===== src/rtl/lcd_hd44780_tx_pkg.sv =====
// Shared types and constants for the HD44780 LCD transmitter: FSM states,
// command bytes, the power-on init ROM and timer load helpers.
package lcd_pkg;

  typedef enum logic [2:0] {
    ST_PWR_WAIT,
    ST_INIT,
    ST_IDLE,
    ST_SETUP,
    ST_EN_HI,
    ST_HOLD,
    ST_EXEC_WAIT
  } lcd_state_t;

  localparam logic [7:0] LCD_CMD_FUNC_8B2L = 8'h38;
  localparam logic [7:0] LCD_CMD_DISP_ON   = 8'h0C;
  localparam logic [7:0] LCD_CMD_CLEAR     = 8'h01;
  localparam logic [7:0] LCD_CMD_ENTRY_INC = 8'h06;

  localparam int INIT_LEN = 6;
  localparam logic [7:0] INIT_ROM [INIT_LEN] = '{
    LCD_CMD_FUNC_8B2L, LCD_CMD_FUNC_8B2L, LCD_CMD_FUNC_8B2L,
    LCD_CMD_DISP_ON, LCD_CMD_CLEAR, LCD_CMD_ENTRY_INC
  };

  // A state lasting n cycles loads n-1; zero-length states still last one cycle.
  function automatic logic [19:0] cyc_load(input int unsigned n);
    if (n <= 1) return 20'd0;
    return 20'(n - 1);
  endfunction

  // Clear (0x01) and return-home (0x02/0x03) need the long execution time.
  function automatic logic is_long_cmd(input logic rs, input logic [7:0] data);
    return !rs && (data[7:2] == 6'd0) && (data != 8'd0);
  endfunction

endpackage


===== src/rtl/lcd_hd44780_tx_if.sv =====
// CPU-side byte channel into the LCD transmitter, plus the init status flag.
interface lcd_hd44780_tx_if;
  // A byte transfers on a clock edge where tx_valid and tx_ready are both 1;
  // tx_rs/tx_data are sampled on that edge. tx_valid without tx_ready is dropped,
  // the sender is not required to hold it, and nothing is buffered.
  logic       tx_valid;
  logic       tx_rs;
  logic [7:0] tx_data;
  logic       tx_ready;
  logic       init_done;

  modport master (output tx_valid, tx_rs, tx_data, input tx_ready, init_done);
  modport slave  (input tx_valid, tx_rs, tx_data, output tx_ready, init_done);
endinterface


===== src/rtl/lcd_hd44780_tx_timer.sv =====
// Loadable 20-bit down-counter that paces every LCD FSM state.
module lcd_timer (
  input  logic        clk,
  input  logic        load,
  input  logic [19:0] load_val,
  input  logic        tick,
  output logic        done
);

  logic [19:0] count;

  always_ff @(posedge clk) begin
    if (load) begin
      count <= load_val;
    end else if (tick && (count != 20'd0)) begin
      count <= count - 20'd1;
    end
  end

  assign done = (count == 20'd0);

endmodule


===== src/rtl/lcd_hd44780_tx.sv =====
// Write-only HD44780 transmitter: bus timing FSM with optional power-on init
// sequence, enabled by defining LCD_INIT_SEQ_EN.
module lcd_hd44780_tx
  import lcd_pkg::*;
#(
  parameter int unsigned SETUP_CYC     = 4,
  parameter int unsigned EN_CYC        = 25,
  parameter int unsigned HOLD_CYC      = 2,
  parameter int unsigned CMD_WAIT_CYC  = 2000,
  parameter int unsigned LONG_WAIT_CYC = 82000,
  parameter int unsigned PWR_WAIT_CYC  = 750000,
  parameter logic        BLON_VAL      = 1'b1
) (
  input  logic          CLOCK_50,
  input  logic          reset,
  lcd_hd44780_tx_if.slave bus,
  output logic [7:0]    LCD_DATA,
  output logic          LCD_RW,
  output logic          LCD_RS,
  output logic          LCD_EN,
  output logic          LCD_ON,
  output logic          LCD_BLON,
  output lcd_state_t    dbg_state
);

`ifdef LCD_INIT_SEQ_EN
  localparam lcd_state_t RESET_STATE = ST_PWR_WAIT;
  logic [2:0] init_idx;
  logic       init_pending;
  assign init_pending = (init_idx != 3'(INIT_LEN));
`else
  localparam lcd_state_t RESET_STATE = ST_IDLE;
`endif

  lcd_state_t  state, state_next;
  logic        tx_ready_r, init_done_r, en_r, rs_r;
  logic [7:0]  data_r;
  logic        accept, tmr_load, tmr_done;
  logic [19:0] tmr_load_val;

  function automatic int unsigned state_cycles(input lcd_state_t s, input logic long_wait);
    case (s)
      ST_PWR_WAIT:  return PWR_WAIT_CYC;
      ST_INIT:      return 1;
      ST_SETUP:     return SETUP_CYC;
      ST_EN_HI:     return EN_CYC;
      ST_HOLD:      return HOLD_CYC;
      ST_EXEC_WAIT: return long_wait ? LONG_WAIT_CYC : CMD_WAIT_CYC;
      default:      return 0;
    endcase
  endfunction

  assign accept = bus.tx_valid && tx_ready_r;

  // Reload on every state change; during reset preload the first state's count.
  assign tmr_load     = reset || (state_next != state);
  assign tmr_load_val = reset ? cyc_load(state_cycles(RESET_STATE, 1'b0))
                              : cyc_load(state_cycles(state_next, is_long_cmd(rs_r, data_r)));

  lcd_timer u_timer (
    .clk      (CLOCK_50),
    .load     (tmr_load),
    .load_val (tmr_load_val),
    .tick     (1'b1),
    .done     (tmr_done)
  );

  always_comb begin
    state_next = state;
    case (state)
`ifdef LCD_INIT_SEQ_EN
      ST_PWR_WAIT:  if (tmr_done) state_next = ST_INIT;
      ST_INIT:      if (tmr_done) state_next = ST_SETUP;
`endif
      ST_IDLE:      if (accept)   state_next = ST_SETUP;
      ST_SETUP:     if (tmr_done) state_next = ST_EN_HI;
      ST_EN_HI:     if (tmr_done) state_next = ST_HOLD;
      ST_HOLD:      if (tmr_done) state_next = ST_EXEC_WAIT;
      ST_EXEC_WAIT: begin
        if (tmr_done) begin
`ifdef LCD_INIT_SEQ_EN
          state_next = init_pending ? ST_INIT : ST_IDLE;
`else
          state_next = ST_IDLE;
`endif
        end
      end
      default:      state_next = ST_IDLE;
    endcase
  end

  // Outputs are registered from state_next so they line up with the state register.
  always_ff @(posedge CLOCK_50) begin
    if (reset) begin
      state       <= RESET_STATE;
      tx_ready_r  <= 1'b0;
      init_done_r <= 1'b0;
      en_r        <= 1'b0;
      rs_r        <= 1'b0;
      data_r      <= 8'd0;
`ifdef LCD_INIT_SEQ_EN
      init_idx    <= 3'd0;
`endif
    end else begin
      state       <= state_next;
      tx_ready_r  <= (state_next == ST_IDLE);
      init_done_r <= init_done_r || (state_next == ST_IDLE);
      en_r        <= (state_next == ST_EN_HI);
      if (accept) begin
        rs_r   <= bus.tx_rs;
        data_r <= bus.tx_data;
      end
`ifdef LCD_INIT_SEQ_EN
      if ((state == ST_INIT) && tmr_done) begin
        rs_r     <= 1'b0;
        data_r   <= INIT_ROM[init_idx];
        init_idx <= init_idx + 3'd1;
      end
`endif
    end
  end

  assign bus.tx_ready  = tx_ready_r;
  assign bus.init_done = init_done_r;
  assign LCD_DATA      = data_r;
  assign LCD_RS        = rs_r;
  assign LCD_EN        = en_r;
  assign LCD_RW        = 1'b0;
  assign LCD_ON        = 1'b1;
  assign LCD_BLON      = BLON_VAL;
  assign dbg_state     = state;

endmodule


===== src/flat_wrapper.sv =====
// flat-port wrapper written by rule: the top's interface ports become plain ports
module lcd_hd44780_tx_flat import lcd_pkg::*;
#(
  parameter int unsigned SETUP_CYC     = 4,
  parameter int unsigned EN_CYC        = 25,
  parameter int unsigned HOLD_CYC      = 2,
  parameter int unsigned CMD_WAIT_CYC  = 2000,
  parameter int unsigned LONG_WAIT_CYC = 82000,
  parameter int unsigned PWR_WAIT_CYC  = 750000,
  parameter logic        BLON_VAL      = 1'b1
)
  (CLOCK_50, reset, LCD_DATA, LCD_RW, LCD_RS, LCD_EN, LCD_ON, LCD_BLON, dbg_state, bus_tx_valid, bus_tx_rs, bus_tx_data, bus_tx_ready, bus_init_done);
  lcd_hd44780_tx_if bus_i ();
  input  logic CLOCK_50;
  input  logic reset;
  output logic [7:0] LCD_DATA;
  output logic LCD_RW;
  output logic LCD_RS;
  output logic LCD_EN;
  output logic LCD_ON;
  output logic LCD_BLON;
  output lcd_state_t dbg_state;
  input wire logic [$bits(bus_i.tx_valid)-1:0] bus_tx_valid;
  input wire logic [$bits(bus_i.tx_rs)-1:0] bus_tx_rs;
  input wire logic [$bits(bus_i.tx_data)-1:0] bus_tx_data;
  output wire logic [$bits(bus_i.tx_ready)-1:0] bus_tx_ready;
  output wire logic [$bits(bus_i.init_done)-1:0] bus_init_done;
  assign bus_i.tx_valid = bus_tx_valid;
  assign bus_i.tx_rs = bus_tx_rs;
  assign bus_i.tx_data = bus_tx_data;
  assign bus_tx_ready = bus_i.tx_ready;
  assign bus_init_done = bus_i.init_done;
  lcd_hd44780_tx #(.SETUP_CYC(SETUP_CYC), .EN_CYC(EN_CYC), .HOLD_CYC(HOLD_CYC), .CMD_WAIT_CYC(CMD_WAIT_CYC), .LONG_WAIT_CYC(LONG_WAIT_CYC), .PWR_WAIT_CYC(PWR_WAIT_CYC), .BLON_VAL(BLON_VAL)) u_core (.CLOCK_50(CLOCK_50), .reset(reset), .bus(bus_i), .LCD_DATA(LCD_DATA), .LCD_RW(LCD_RW), .LCD_RS(LCD_RS), .LCD_EN(LCD_EN), .LCD_ON(LCD_ON), .LCD_BLON(LCD_BLON), .dbg_state(dbg_state));
endmodule

===== config.mk =====
export PLATFORM = ihp-sg13g2
export DESIGN_NAME = lcd_hd44780_tx_flat
export DESIGN_NICKNAME = d
export VERILOG_FILES = /design/src/rtl/lcd_hd44780_tx_pkg.sv /design/src/rtl/lcd_hd44780_tx_if.sv /design/src/rtl/lcd_hd44780_tx_timer.sv /design/src/rtl/lcd_hd44780_tx.sv /design/src/flat_wrapper.sv
export SDC_FILE = /design/constraint.sdc
export NUM_CORES = 1
export LEC_CHECK = 0
export BUFFER_PORTS_ARGS = -buffer_cell sg13g2_buf_4
export CAP_MARGIN = 20
export CORE_MARGIN = 20
export CORE_UTILIZATION = 50
export DETAILED_ROUTE_END_ITERATION = 6
export GPL_TIMING_DRIVEN = 0
export HOLD_SLACK_MARGIN = 0.02
export PLACE_DENSITY_LB_ADDON = 0.08
export RECOVER_POWER = 50
export SKIP_CTS_REPAIR_TIMING = 1
export SLEW_MARGIN = 20
export SYNTH_ARGS = -nofsm -noshare
export SYNTH_HDL_FRONTEND = slang
export SYNTH_SLANG_ARGS = --single-unit

===== constraint.sdc =====
create_clock -name CLOCK_50 -period 1.6 [get_ports CLOCK_50]
set_input_delay 0.32 -clock CLOCK_50 [delete_from_list [all_inputs] [get_ports CLOCK_50]]
set_output_delay 0.32 -clock CLOCK_50 [all_outputs]
set_load 0.01 [all_outputs]

==> results of run 1 <==
[synth_stat cells (all sizes together)]
master,number,area (um2)
a21o,2,25.4
a21oi,24,218
a221oi,2,29.0
a22oi,2,21.7
and2,5,45.4
and3,7,88.9
buf,15,158
dfrbpq,35,1710
inv,3,16.3
mux2,3,54.4
nand2,27,196
nand2b,11,99.8
nand3,4,36.3
nand3b,4,50.8
nand4,2,21.8
nor2,14,102
nor2b,8,76.2
nor3,8,79.8
nor4,6,98.0
o21ai,14,127
or2,5,45.4
or4,2,29.0
tiehi,1,7.26
tielo,1,7.26
xnor2,5,72.6
xor2,2,29.0
[state kept, by name (all words and copies together), names as in the netlist]
| name | flops |
|---|---|
| u_core.dbg_state | 3 |
| u_core.LCD_DATA | 8 |
| u_core.u_timer.count | 20 |
| u_core.LCD_EN | 1 |
| u_core.bus.tx_ready | 1 |
| u_core.LCD_RS | 1 |
| u_core.bus.init_done | 1 |
[layout by cell type (no fill, tap or decap), types with 11 or more instances in the layout]
cell type  synthesis  layout
a21oi_1           24      23
buf_1             10      31
buf_4              2      22
dfrbpq_1          35      34
nand2_1           27      27
nand2b_1          11      11
nor2_1            14      14
o21ai_1           14      14
tiehi              1      37
[metal layers]
layer | wire (um) | up-vias
Metal5 | 5 | -
Metal1 | - | 891
Metal2 | 3290 | 696
Metal4 | 70 | 2
Metal3 | 2680 | 18
[power groups by stage]
stage | Combinational, mW | Sequential, mW | Clock (mW)
5_1_grt | 1.25 | 1.55 | 0.471
3_5_place_dp | 1.08 | 1.55 | 0
3_3_place_gp | 1.04 | 1.54 | 0
2_1_floorplan | 0.828 | 1.54 | 0
4_1_cts | 1.09 | 1.54 | 0.433
6_report | 1.13 | 1.54 | 0.421
[tightest hold or removal path: stages]
cell	delay, ns
buf_4	0.06
nand2_1	0.03
a21oi_1	0.05
[cells by family after synthesis]
family	after synthesis	share of synthesized area (%)
xor+xnor	7	2.95
flops	35	49.7
other cells	2	0.421
buf+inv	18	5.05
mux	3	1.58
simple gates	103	28.1
compound gates	44	12.2
[path summary, 6_finish.rpt]
path	slack, ns	endpoint	startpoint	cells after the start
worst min-delay path	0.26	u_core.LCD_DATA[1]	bus_tx_data[1]	3
worst max register to register	0.12	u_core.u_timer.count[6]	u_core.u_timer.count[0]	10
worst max-delay path	0.12	u_core.u_timer.count[6]	u_core.u_timer.count[0]	10
worst min register to register	0.30	u_core.bus.init_done	u_core.bus.init_done	2
[per-stage QoR]
| stage | instances | power, mW | instance area (um2) | TNS [ns] |
|---|---|---|---|---|
| 5_1_grt | 303 | 3.28 | 4330 | 0 |
| 3_3_place_gp | 274 | 2.58 | 4090 | 0 |
| 3_5_place_dp | 283 | 2.63 | 4150 | -2.90 |
| 2_1_floorplan | 248 | 2.36 | 3710 | 0 |
| 4_1_cts | 297 | 3.06 | 4310 | -3.17 |
| 6_report | 303 | 3.08 | 4330 | 0 |
[layout make-up]
class                   instances  area [um2]  share of cell area (%)
multi-input cells             157        1550                    35.8
clock inverters                 5        27.2                   0.629
plain buffers                  14         134                    3.10
tie cells                      38         276                    6.37
repair buffers                 42         475                    11.0
inverters                       3        16.3                   0.377
clock buffers                   9         131                    3.02
flip-flops and latches         35        1720                    39.7
==> results.md, run 1 <==
- Status: finished clean
- Initial Utilization: 52.6%
- Die span in x: 123 um
- Root Driver: buf_4
- Layout Nets: 312
- Fmax: 677 MHz
- Worst-Margin Slew: 0.325 ns
- Post-route clock period utilization: 92.4%
- Critical path startpoint category: register
- Final Skew: 0.00380 ns
- First-pass GRT wire length: 9900 um
- Clock sink count: 35
- Gate power share: 36.5%
- Area Overhead vs Synth: 25.5%
- Yosys warns: 1
- Drt drc: 0
- Clock slew at reported path FFs: 0.04 ns
- LEAKAGE: 157 nW
- Post-DP HPWL: 4710 um
- CORE AREA: 6550 um2
- Most Used Layer, Global Route: Metal2
- 1st-iter DRT viols: 71
- Synthesis-stage register bit count: 35
- CTS tree: built
- Io pins: 30
- Sequential share of power: 49.9%
- Final hold slack: 0.256 ns
- Min Tclk post-route: 1.48 ns
- Clock share of power: 13.6%
- Crit path arrival time: 1.59 ns
- Inserted tap cell count: 0
- H-tree depth: 3
- Largest net degree at the start of global routing: 9
- Critical-path top delay cell: dfrbpq_2
- Filler instances: 351
- WP buf/inv: 4
- Vias: 1607
- CP max stage delay: 0.21 ns
- Post-DR vias/cell: 5.30
- Slew Limit Fails: 0
- Final setup vio count: 0
- Clk buf depth: 2
- CP endpoint kind: register
- Hold Vio Cnt, Final: 0
- Seq/Total Area, Yosys: 49.7%
- CTS buffer count: 9
- Row cnt: 21
- Worst Slack Setup Final: 0.122 ns
- CP max FO: 8
- GRT Total Usage: 5.86%
- Crit-path most repeated cell: buf_8
- Synth Instances: 212
- Net switching component of the power: 0.873 mW
- Peak supply drop: 0.00614 V
- GPL Wtd Cong: 0.526
- Share of layout cells above drive strength 1: 10.9%
- Fin util: 66.0%
- Worst hold path class: input port to register
- Post-route ant nets: 0
- Kind of critical path: register to register
- PortBufs: 26
- Remaining Overflow, GRT: 0
- PwrDens: 713 nW/um2
- Synth cell types: 32
- Grt Metal2 use: 14.9%
- Die height: 123 um
- Die area: 15100 um2
- Initial antenna violation count: 0
- CP Data Required Time: 1.71 ns
- Mean post-synth cell area: 16.3 um2
- WL/cell: 20.0 um
- Metal3 Usage GRT: 9.21%
- MaxCap Viol Count: 0
- Crit-path cells: nor4_2, and2_1, buf_8, nand3_1, buf_4, a22oi_1, or2_1, buf_8, buf_8, o21ai_1
- Sw frac: 28.3%
- DRT Wirelength: 6050 um
- Metal4 global-route usage: 0%
- Dpl ws: -0.270 ns
- Vias in the first global route: 1627
- Internal power: 2.21 mW
- CP delay by family, top: simple AND/OR/NAND/NOR gates
- Synthesized cell area: 3450 um2
- Unrepaired setup endpoints after global routing: no
- Max-fanout violation count: 0
- Max_slew headroom: 87.0%
- ANT cells: 0
- Worst-Skew Late Latency: 0.23 ns
- Detailed Routing Iterations Pass 1: 4
Note: power is estimated with default switching activity, not from simulation.
==> run 2: changes to the inputs <==
- PLACE_DENSITY: unset -> 0.8
- PLACE_DENSITY_LB_ADDON: 0.08 -> unset
==> run 2 against run 1 <==
- critical path depth up 1
- sequential share of layout area down 0.099 points
- flip-flop and latch count unchanged
- global-route usage about the same
- worst hold slack better by 0.0069 ns
- critical endpoint is now u_core.u_timer.count[2]
==> results.md, run 2 (synthesis gave the netlist of run 1 again) <==
- Clock slew at reported path FFs: 0.04 ns
- WL Metal2: 3430 um
- Crit-path cells: nor4_2, and2_1, buf_8, buf_8, nand3_1, buf_4, a22oi_1, or2_1, buf_8, buf_4, a21oi_1
- Setup TNS: 0 ns
- Die span in x: 123 um
- Vias in the first global route: 1674
- CP Data Required Time: 1.71 ns
- Initial Utilization: 52.6%
- Max-fanout violation count: 0
- Vias: 1615
- Peak supply drop: 0.00982 V
- Post-route clock period utilization: 94.6%
- CTS tree: built
- Die height: 123 um
- Inserted tap cell count: 0
- DRT Wirelength: 6110 um
- Final Non-Filler Cells: 303
- Critical-path top delay cell: nor4_2
- MaxCap Viol Count: 0
- Crit path arrival time: 1.62 ns
- DP Area: 4150 um2
- Worst-Margin Slew: 0.312 ns
- Grt Metal2 use: 15.5%
- Status: finished clean
- PwrDens: 751 nW/um2
- Worst-Skew Late Latency: 0.22 ns
- Post-DP HPWL: 4780 um
- Drt drc: 0
- Net switching component of the power: 0.934 mW
- GPL Wtd Cong: 0.514
- First-pass GRT wire length: 9860 um
- Fmax: 661 MHz
- CP endpoint kind: register
- Reg with most FFs: u_core.u_timer.count
- Commonest non-fill, non-tap cell in the layout: tiehi
- Post-route ant nets: 0
- Finished Cell Area: 4350 um2
- Filler instances: 350
- Clock sink count: 35
- CTS buffer count: 9
- Critical path startpoint category: register
- Metal4 routed WL: 50 um
- Final setup vio count: 0
- Worst hold path class: input port to register
- Metal3 Usage GRT: 8.77%
- CP max FO: 8
- Layout Nets: 312
- Root Driver: buf_4
- Area Overhead vs Synth: 26.0%
- Final Skew: 0.00304 ns
- Remaining Overflow, GRT: 0
- WL/cell: 20.2 um
- Slew Limit Fails: 0
- Min Tclk post-route: 1.51 ns
- Clk buf depth: 2
- Cells after DPL: 283
- Hold Vio Cnt, Final: 0
- Die area: 15100 um2
- LEAKAGE: 154 nW
- Row cnt: 21
- Largest net degree at the start of global routing: 9
- Fin util: 66.3%
- Sequential share of power: 48.1%
- Metal4 global-route usage: 0%
- H-tree depth: 3
- Gate power share: 39.1%
- Max_slew headroom: 87.5%
- Detailed Routing Iterations Pass 1: 4
- Initial antenna violation count: 0
- Share of layout cells above drive strength 1: 11.6%
- Crit-path most repeated cell: buf_8
- Sw frac: 28.6%
- Most Used Layer, Global Route: Metal2
- Metal3 routed WL: 2630 um
- Post-DR vias/cell: 5.33
- Most frequent cells in the layout: tiehi, dfrbpq_1, buf_1, nand2_1, a21oi_1
- GRT Total Usage: 5.85%
- PortBufs: 26
- Io pins: 30
- ANT cells: 0
- Clock share of power: 12.8%
- CORE AREA: 6550 um2
- CP max stage delay: 0.22 ns
- Kind of critical path: register to register
- 1st-iter DRT viols: 66
- Internal power: 2.33 mW
- Max FFs per register: 20
- Final hold slack: 0.263 ns
-- run 2: cell type report --
type                       count  area [um2]  area share [%]
buffer                        15         158            3.63
clock buffer                   9         131            3.01
clock inverter                 5        27.2           0.626
inverter                       3        16.3           0.376
multi-input combinational    157        1550            35.6
sequential                    35        1720            39.6
tie                           38         276            6.34
timing repair buffer          41         474            10.9
-- run 2: worst max-delay path, delay by kind of cell (launching register included) --
family	cells	cell delay, ns
AOI/OAI and AO/OA	2	0.18
DFF	1	0.20
buffers and inverters	5	0.44
and+or+nand+nor	4	0.58
-- run 2: worst paths after layout --
check                          startpoint                      end  slack, ns  cells after the start
setup reg to reg  u_core.u_timer.count[0]  u_core.u_timer.count[2]       0.09                     11
hold reg to reg      u_core.bus.init_done     u_core.bus.init_done       0.29                      2
hold / removal             bus_tx_data[3]       u_core.LCD_DATA[3]       0.26                      3
setup / recovery  u_core.u_timer.count[0]  u_core.u_timer.count[2]       0.09                     11
-- run 2: per-stage QoR --
stage / power, mW / setup slack, ns
6_report: 3.27 / 0.0865
5_1_grt: 3.45 / -0.0157
4_1_cts: 3.06 / -0.235
3_5_place_dp: 2.63 / -0.223
3_3_place_gp: 2.57 / 0.198
2_1_floorplan: 2.36 / 0.349
-- run 2: routing by layer --
layer   part of all wire [%]  vias to the layer above
Metal5                     0                        -
Metal1                     -                      899
Metal3                    43                       17
Metal2                    56                      699
Metal4                  0.82                        0
-- run 2: power groups by stage --
stage / clock network, mW / logic, mW / registers [mW]
2_1_floorplan: 0 / 0.828 / 1.54
3_3_place_gp: 0 / 1.03 / 1.54
3_5_place_dp: 0 / 1.08 / 1.55
4_1_cts: 0.431 / 1.09 / 1.54
5_1_grt: 0.470 / 1.39 / 1.59
6_report: 0.418 / 1.28 / 1.57
==> run 3: changes to the inputs <==
- RECOVER_POWER: 50 -> 100
- SKIP_CTS_REPAIR_TIMING: 1 -> unset
==> run 3 against run 2 <==
- fmax grew 3.7%
- die area unchanged
- final area decreased by 0.17%
- combinational power is essentially flat
- non-clock buffer count decreased by 1
- clock skew barely moved
- sequential share of layout area about the same
- cell count down 0.33%
- highest routed layer unchanged
- clock power is essentially flat
==> results.md, run 3 (synthesis gave the netlist of run 1 again) <==
- Status: finished clean
- Min-delay src: bus_tx_data[3]
- Initial antenna violation count: 0
- Min Tclk post-route: 1.46 ns
- Fmax: 685 MHz
- Crit path arrival time: 1.56 ns
- WL Metal2: 3410 um
- 1st-iter DRT viols: 57
- Peak supply drop: 0.00984 V
- Most frequent cells in the layout: tiehi, dfrbpq_1, nand2_1, buf_1, a21oi_1
- Commonest non-fill, non-tap cell in the layout: tiehi
- Unrepaired setup endpoints after global routing: no
- Dpl ws: -0.223 ns
- CTS buffer count: 9
- Worst Slack Setup Final: 0.141 ns
- Hold endpoint: u_core.LCD_DATA[3]
- Vias in the first global route: 1688
- Vias: 1618
- Remaining Overflow, GRT: 0
- Initial Utilization: 52.6%
- Metal4 routed WL: 71 um
- Max-fanout violation count: 0
- Clock slew at reported path FFs: 0.04 ns
- CORE AREA: 6550 um2
- Critical path startpoint category: register
- Post-DR vias/cell: 5.36
- Area Overhead vs Synth: 25.8%
- Tot Pwr: 3.26 mW
- Layout Nets: 311
- Worst-Skew Late Latency: 0.22 ns
- Metal3 routed WL: 2630 um
- GRT Total Usage: 5.86%
- GPL Wtd Cong: 0.514
- FF-to-FF Start: u_core.u_timer.count[0]
- Share of layout cells above drive strength 1: 11.6%
- Inserted tap cell count: 0
- Die span in x: 123 um
- Root Driver: buf_4
- Kind of critical path: register to register
- Row cnt: 21
- First-pass GRT wire length: 9920 um
- Io pins: 30
- Max FFs per register: 20
- Finished Cell Area: 4340 um2
- Slew Limit Fails: 0
- CP Data Required Time: 1.70 ns
- Worst hold path class: input port to register
- PortBufs: 26
- LEAKAGE: 155 nW
- Die height: 123 um
- Fin util: 66.2%
- CP max FO: 8
- Largest net degree at the start of global routing: 9
- Drt drc: 0
- Worst-Margin Slew: 0.303 ns
- Max_slew headroom: 87.9%
- H-tree depth: 3
- Worst reg2reg setup slack: 0.14 ns
- CP endpoint kind: register
- Final Skew: 0.00311 ns
- Hold-fix buffers at CTS: 0
- DRT Wirelength: 6110 um
- Setup TNS: 0 ns
- WL/cell: 20.2 um
- Reg2Reg Depth: 11
- Die area: 15100 um2
- Post-DP HPWL: 4780 um
- CTS tree: built
- DP Area: 4150 um2
- Final setup vio count: 0
- Clock sink count: 35
- Reg with most FFs: u_core.u_timer.count
- Hold path cells: 3
- MaxCap Viol Count: 0
- Post-route clock period utilization: 91.2%
- Post-route ant nets: 0
- Reg2reg end: u_core.u_timer.count[1]
- ANT cells: 0
- PwrDens: 752 nW/um2
- Clk buf depth: 2
- Detailed Routing Iterations Pass 1: 4
- Filler instances: 348
- Hold Vio Cnt, Final: 0
run 3: cell types whose count changed in the layout (fill, tap and decap cells not counted), sizes merged:
cell / before / now
buf: 55 / 54
run 3: timing repair:
item                       4_1_cts  5_1_grt
setup endpoints to repair       15       15
setup buffers                    2        3
gates resized for setup          3        7
pin swaps                        2        3
run 3: report_power, final:
group	internal, mW	total (mW)	switching [mW]
logic	0.653	1.27	0.620
clock network	0.215	0.416	0.201
registers	1.46	1.57	0.112
total	2.33	3.26	0.933
run 3: worst max-delay path by stage:
stage / from / endpoint / slack, ns / depth (start not counted)
6_report: u_core.u_timer.count[0] / u_core.u_timer.count[1] / 0.14 / 11
2_1_floorplan: u_core.u_timer.count[1] / u_core.u_timer.count[1] / 0.35 / 9
5_1_grt: u_core.u_timer.count[0] / u_core.u_timer.count[1] / 0.004 / 11
4_1_cts: u_core.u_timer.count[5] / u_core.u_timer.count[1] / 0.02 / 11
3_5_place_dp: u_core.u_timer.count[2] / u_core.u_timer.count[2] / -0.22 / 11
3_3_place_gp: u_core.u_timer.count[0] / u_core.u_timer.count[2] / 0.20 / 9
run 3: worst max-delay path, cell delays in order, from the launching register on:
cell,delay (ns)
dfrbpq_2,0.21
nor4_2,0.18
and2_1,0.14
buf_8,0.08
buf_8,0.07
nand3_1,0.08
buf_4,0.10
or4_1,0.20
buf_4,0.08
buf_4,0.09
nand3b_1,0.05
a21oi_1,0.06
run 3: layout make-up:
type | instances | area (um2) | area share (%)
sequential | 35 | 1720 | 39.6
multi-input combinational | 157 | 1550 | 35.6
timing repair buffer | 40 | 468 | 10.8
tie | 38 | 276 | 6.35
buffer | 15 | 158 | 3.64
clock buffer | 9 | 131 | 3.01
clock inverter | 5 | 27.2 | 0.627
inverter | 3 | 16.3 | 0.376
run 3: routing by layer:
metal   share of wire [%]  vias to the layer above  global-route usage, %
Metal3                 43                       18                   8.81
Metal2                 56                      702                   15.5
Metal1                  -                      898                      -
Metal5                  0                        -                      0
Metal4                1.2                        0                      0
run 3: per-stage QoR:
step	cells	hold slack, ns
3_5_place_dp	283	0.297
3_3_place_gp	274	0.287
5_1_grt	302	0.245
4_1_cts	299	0.255
2_1_floorplan	248	0.292
6_report	302	0.263
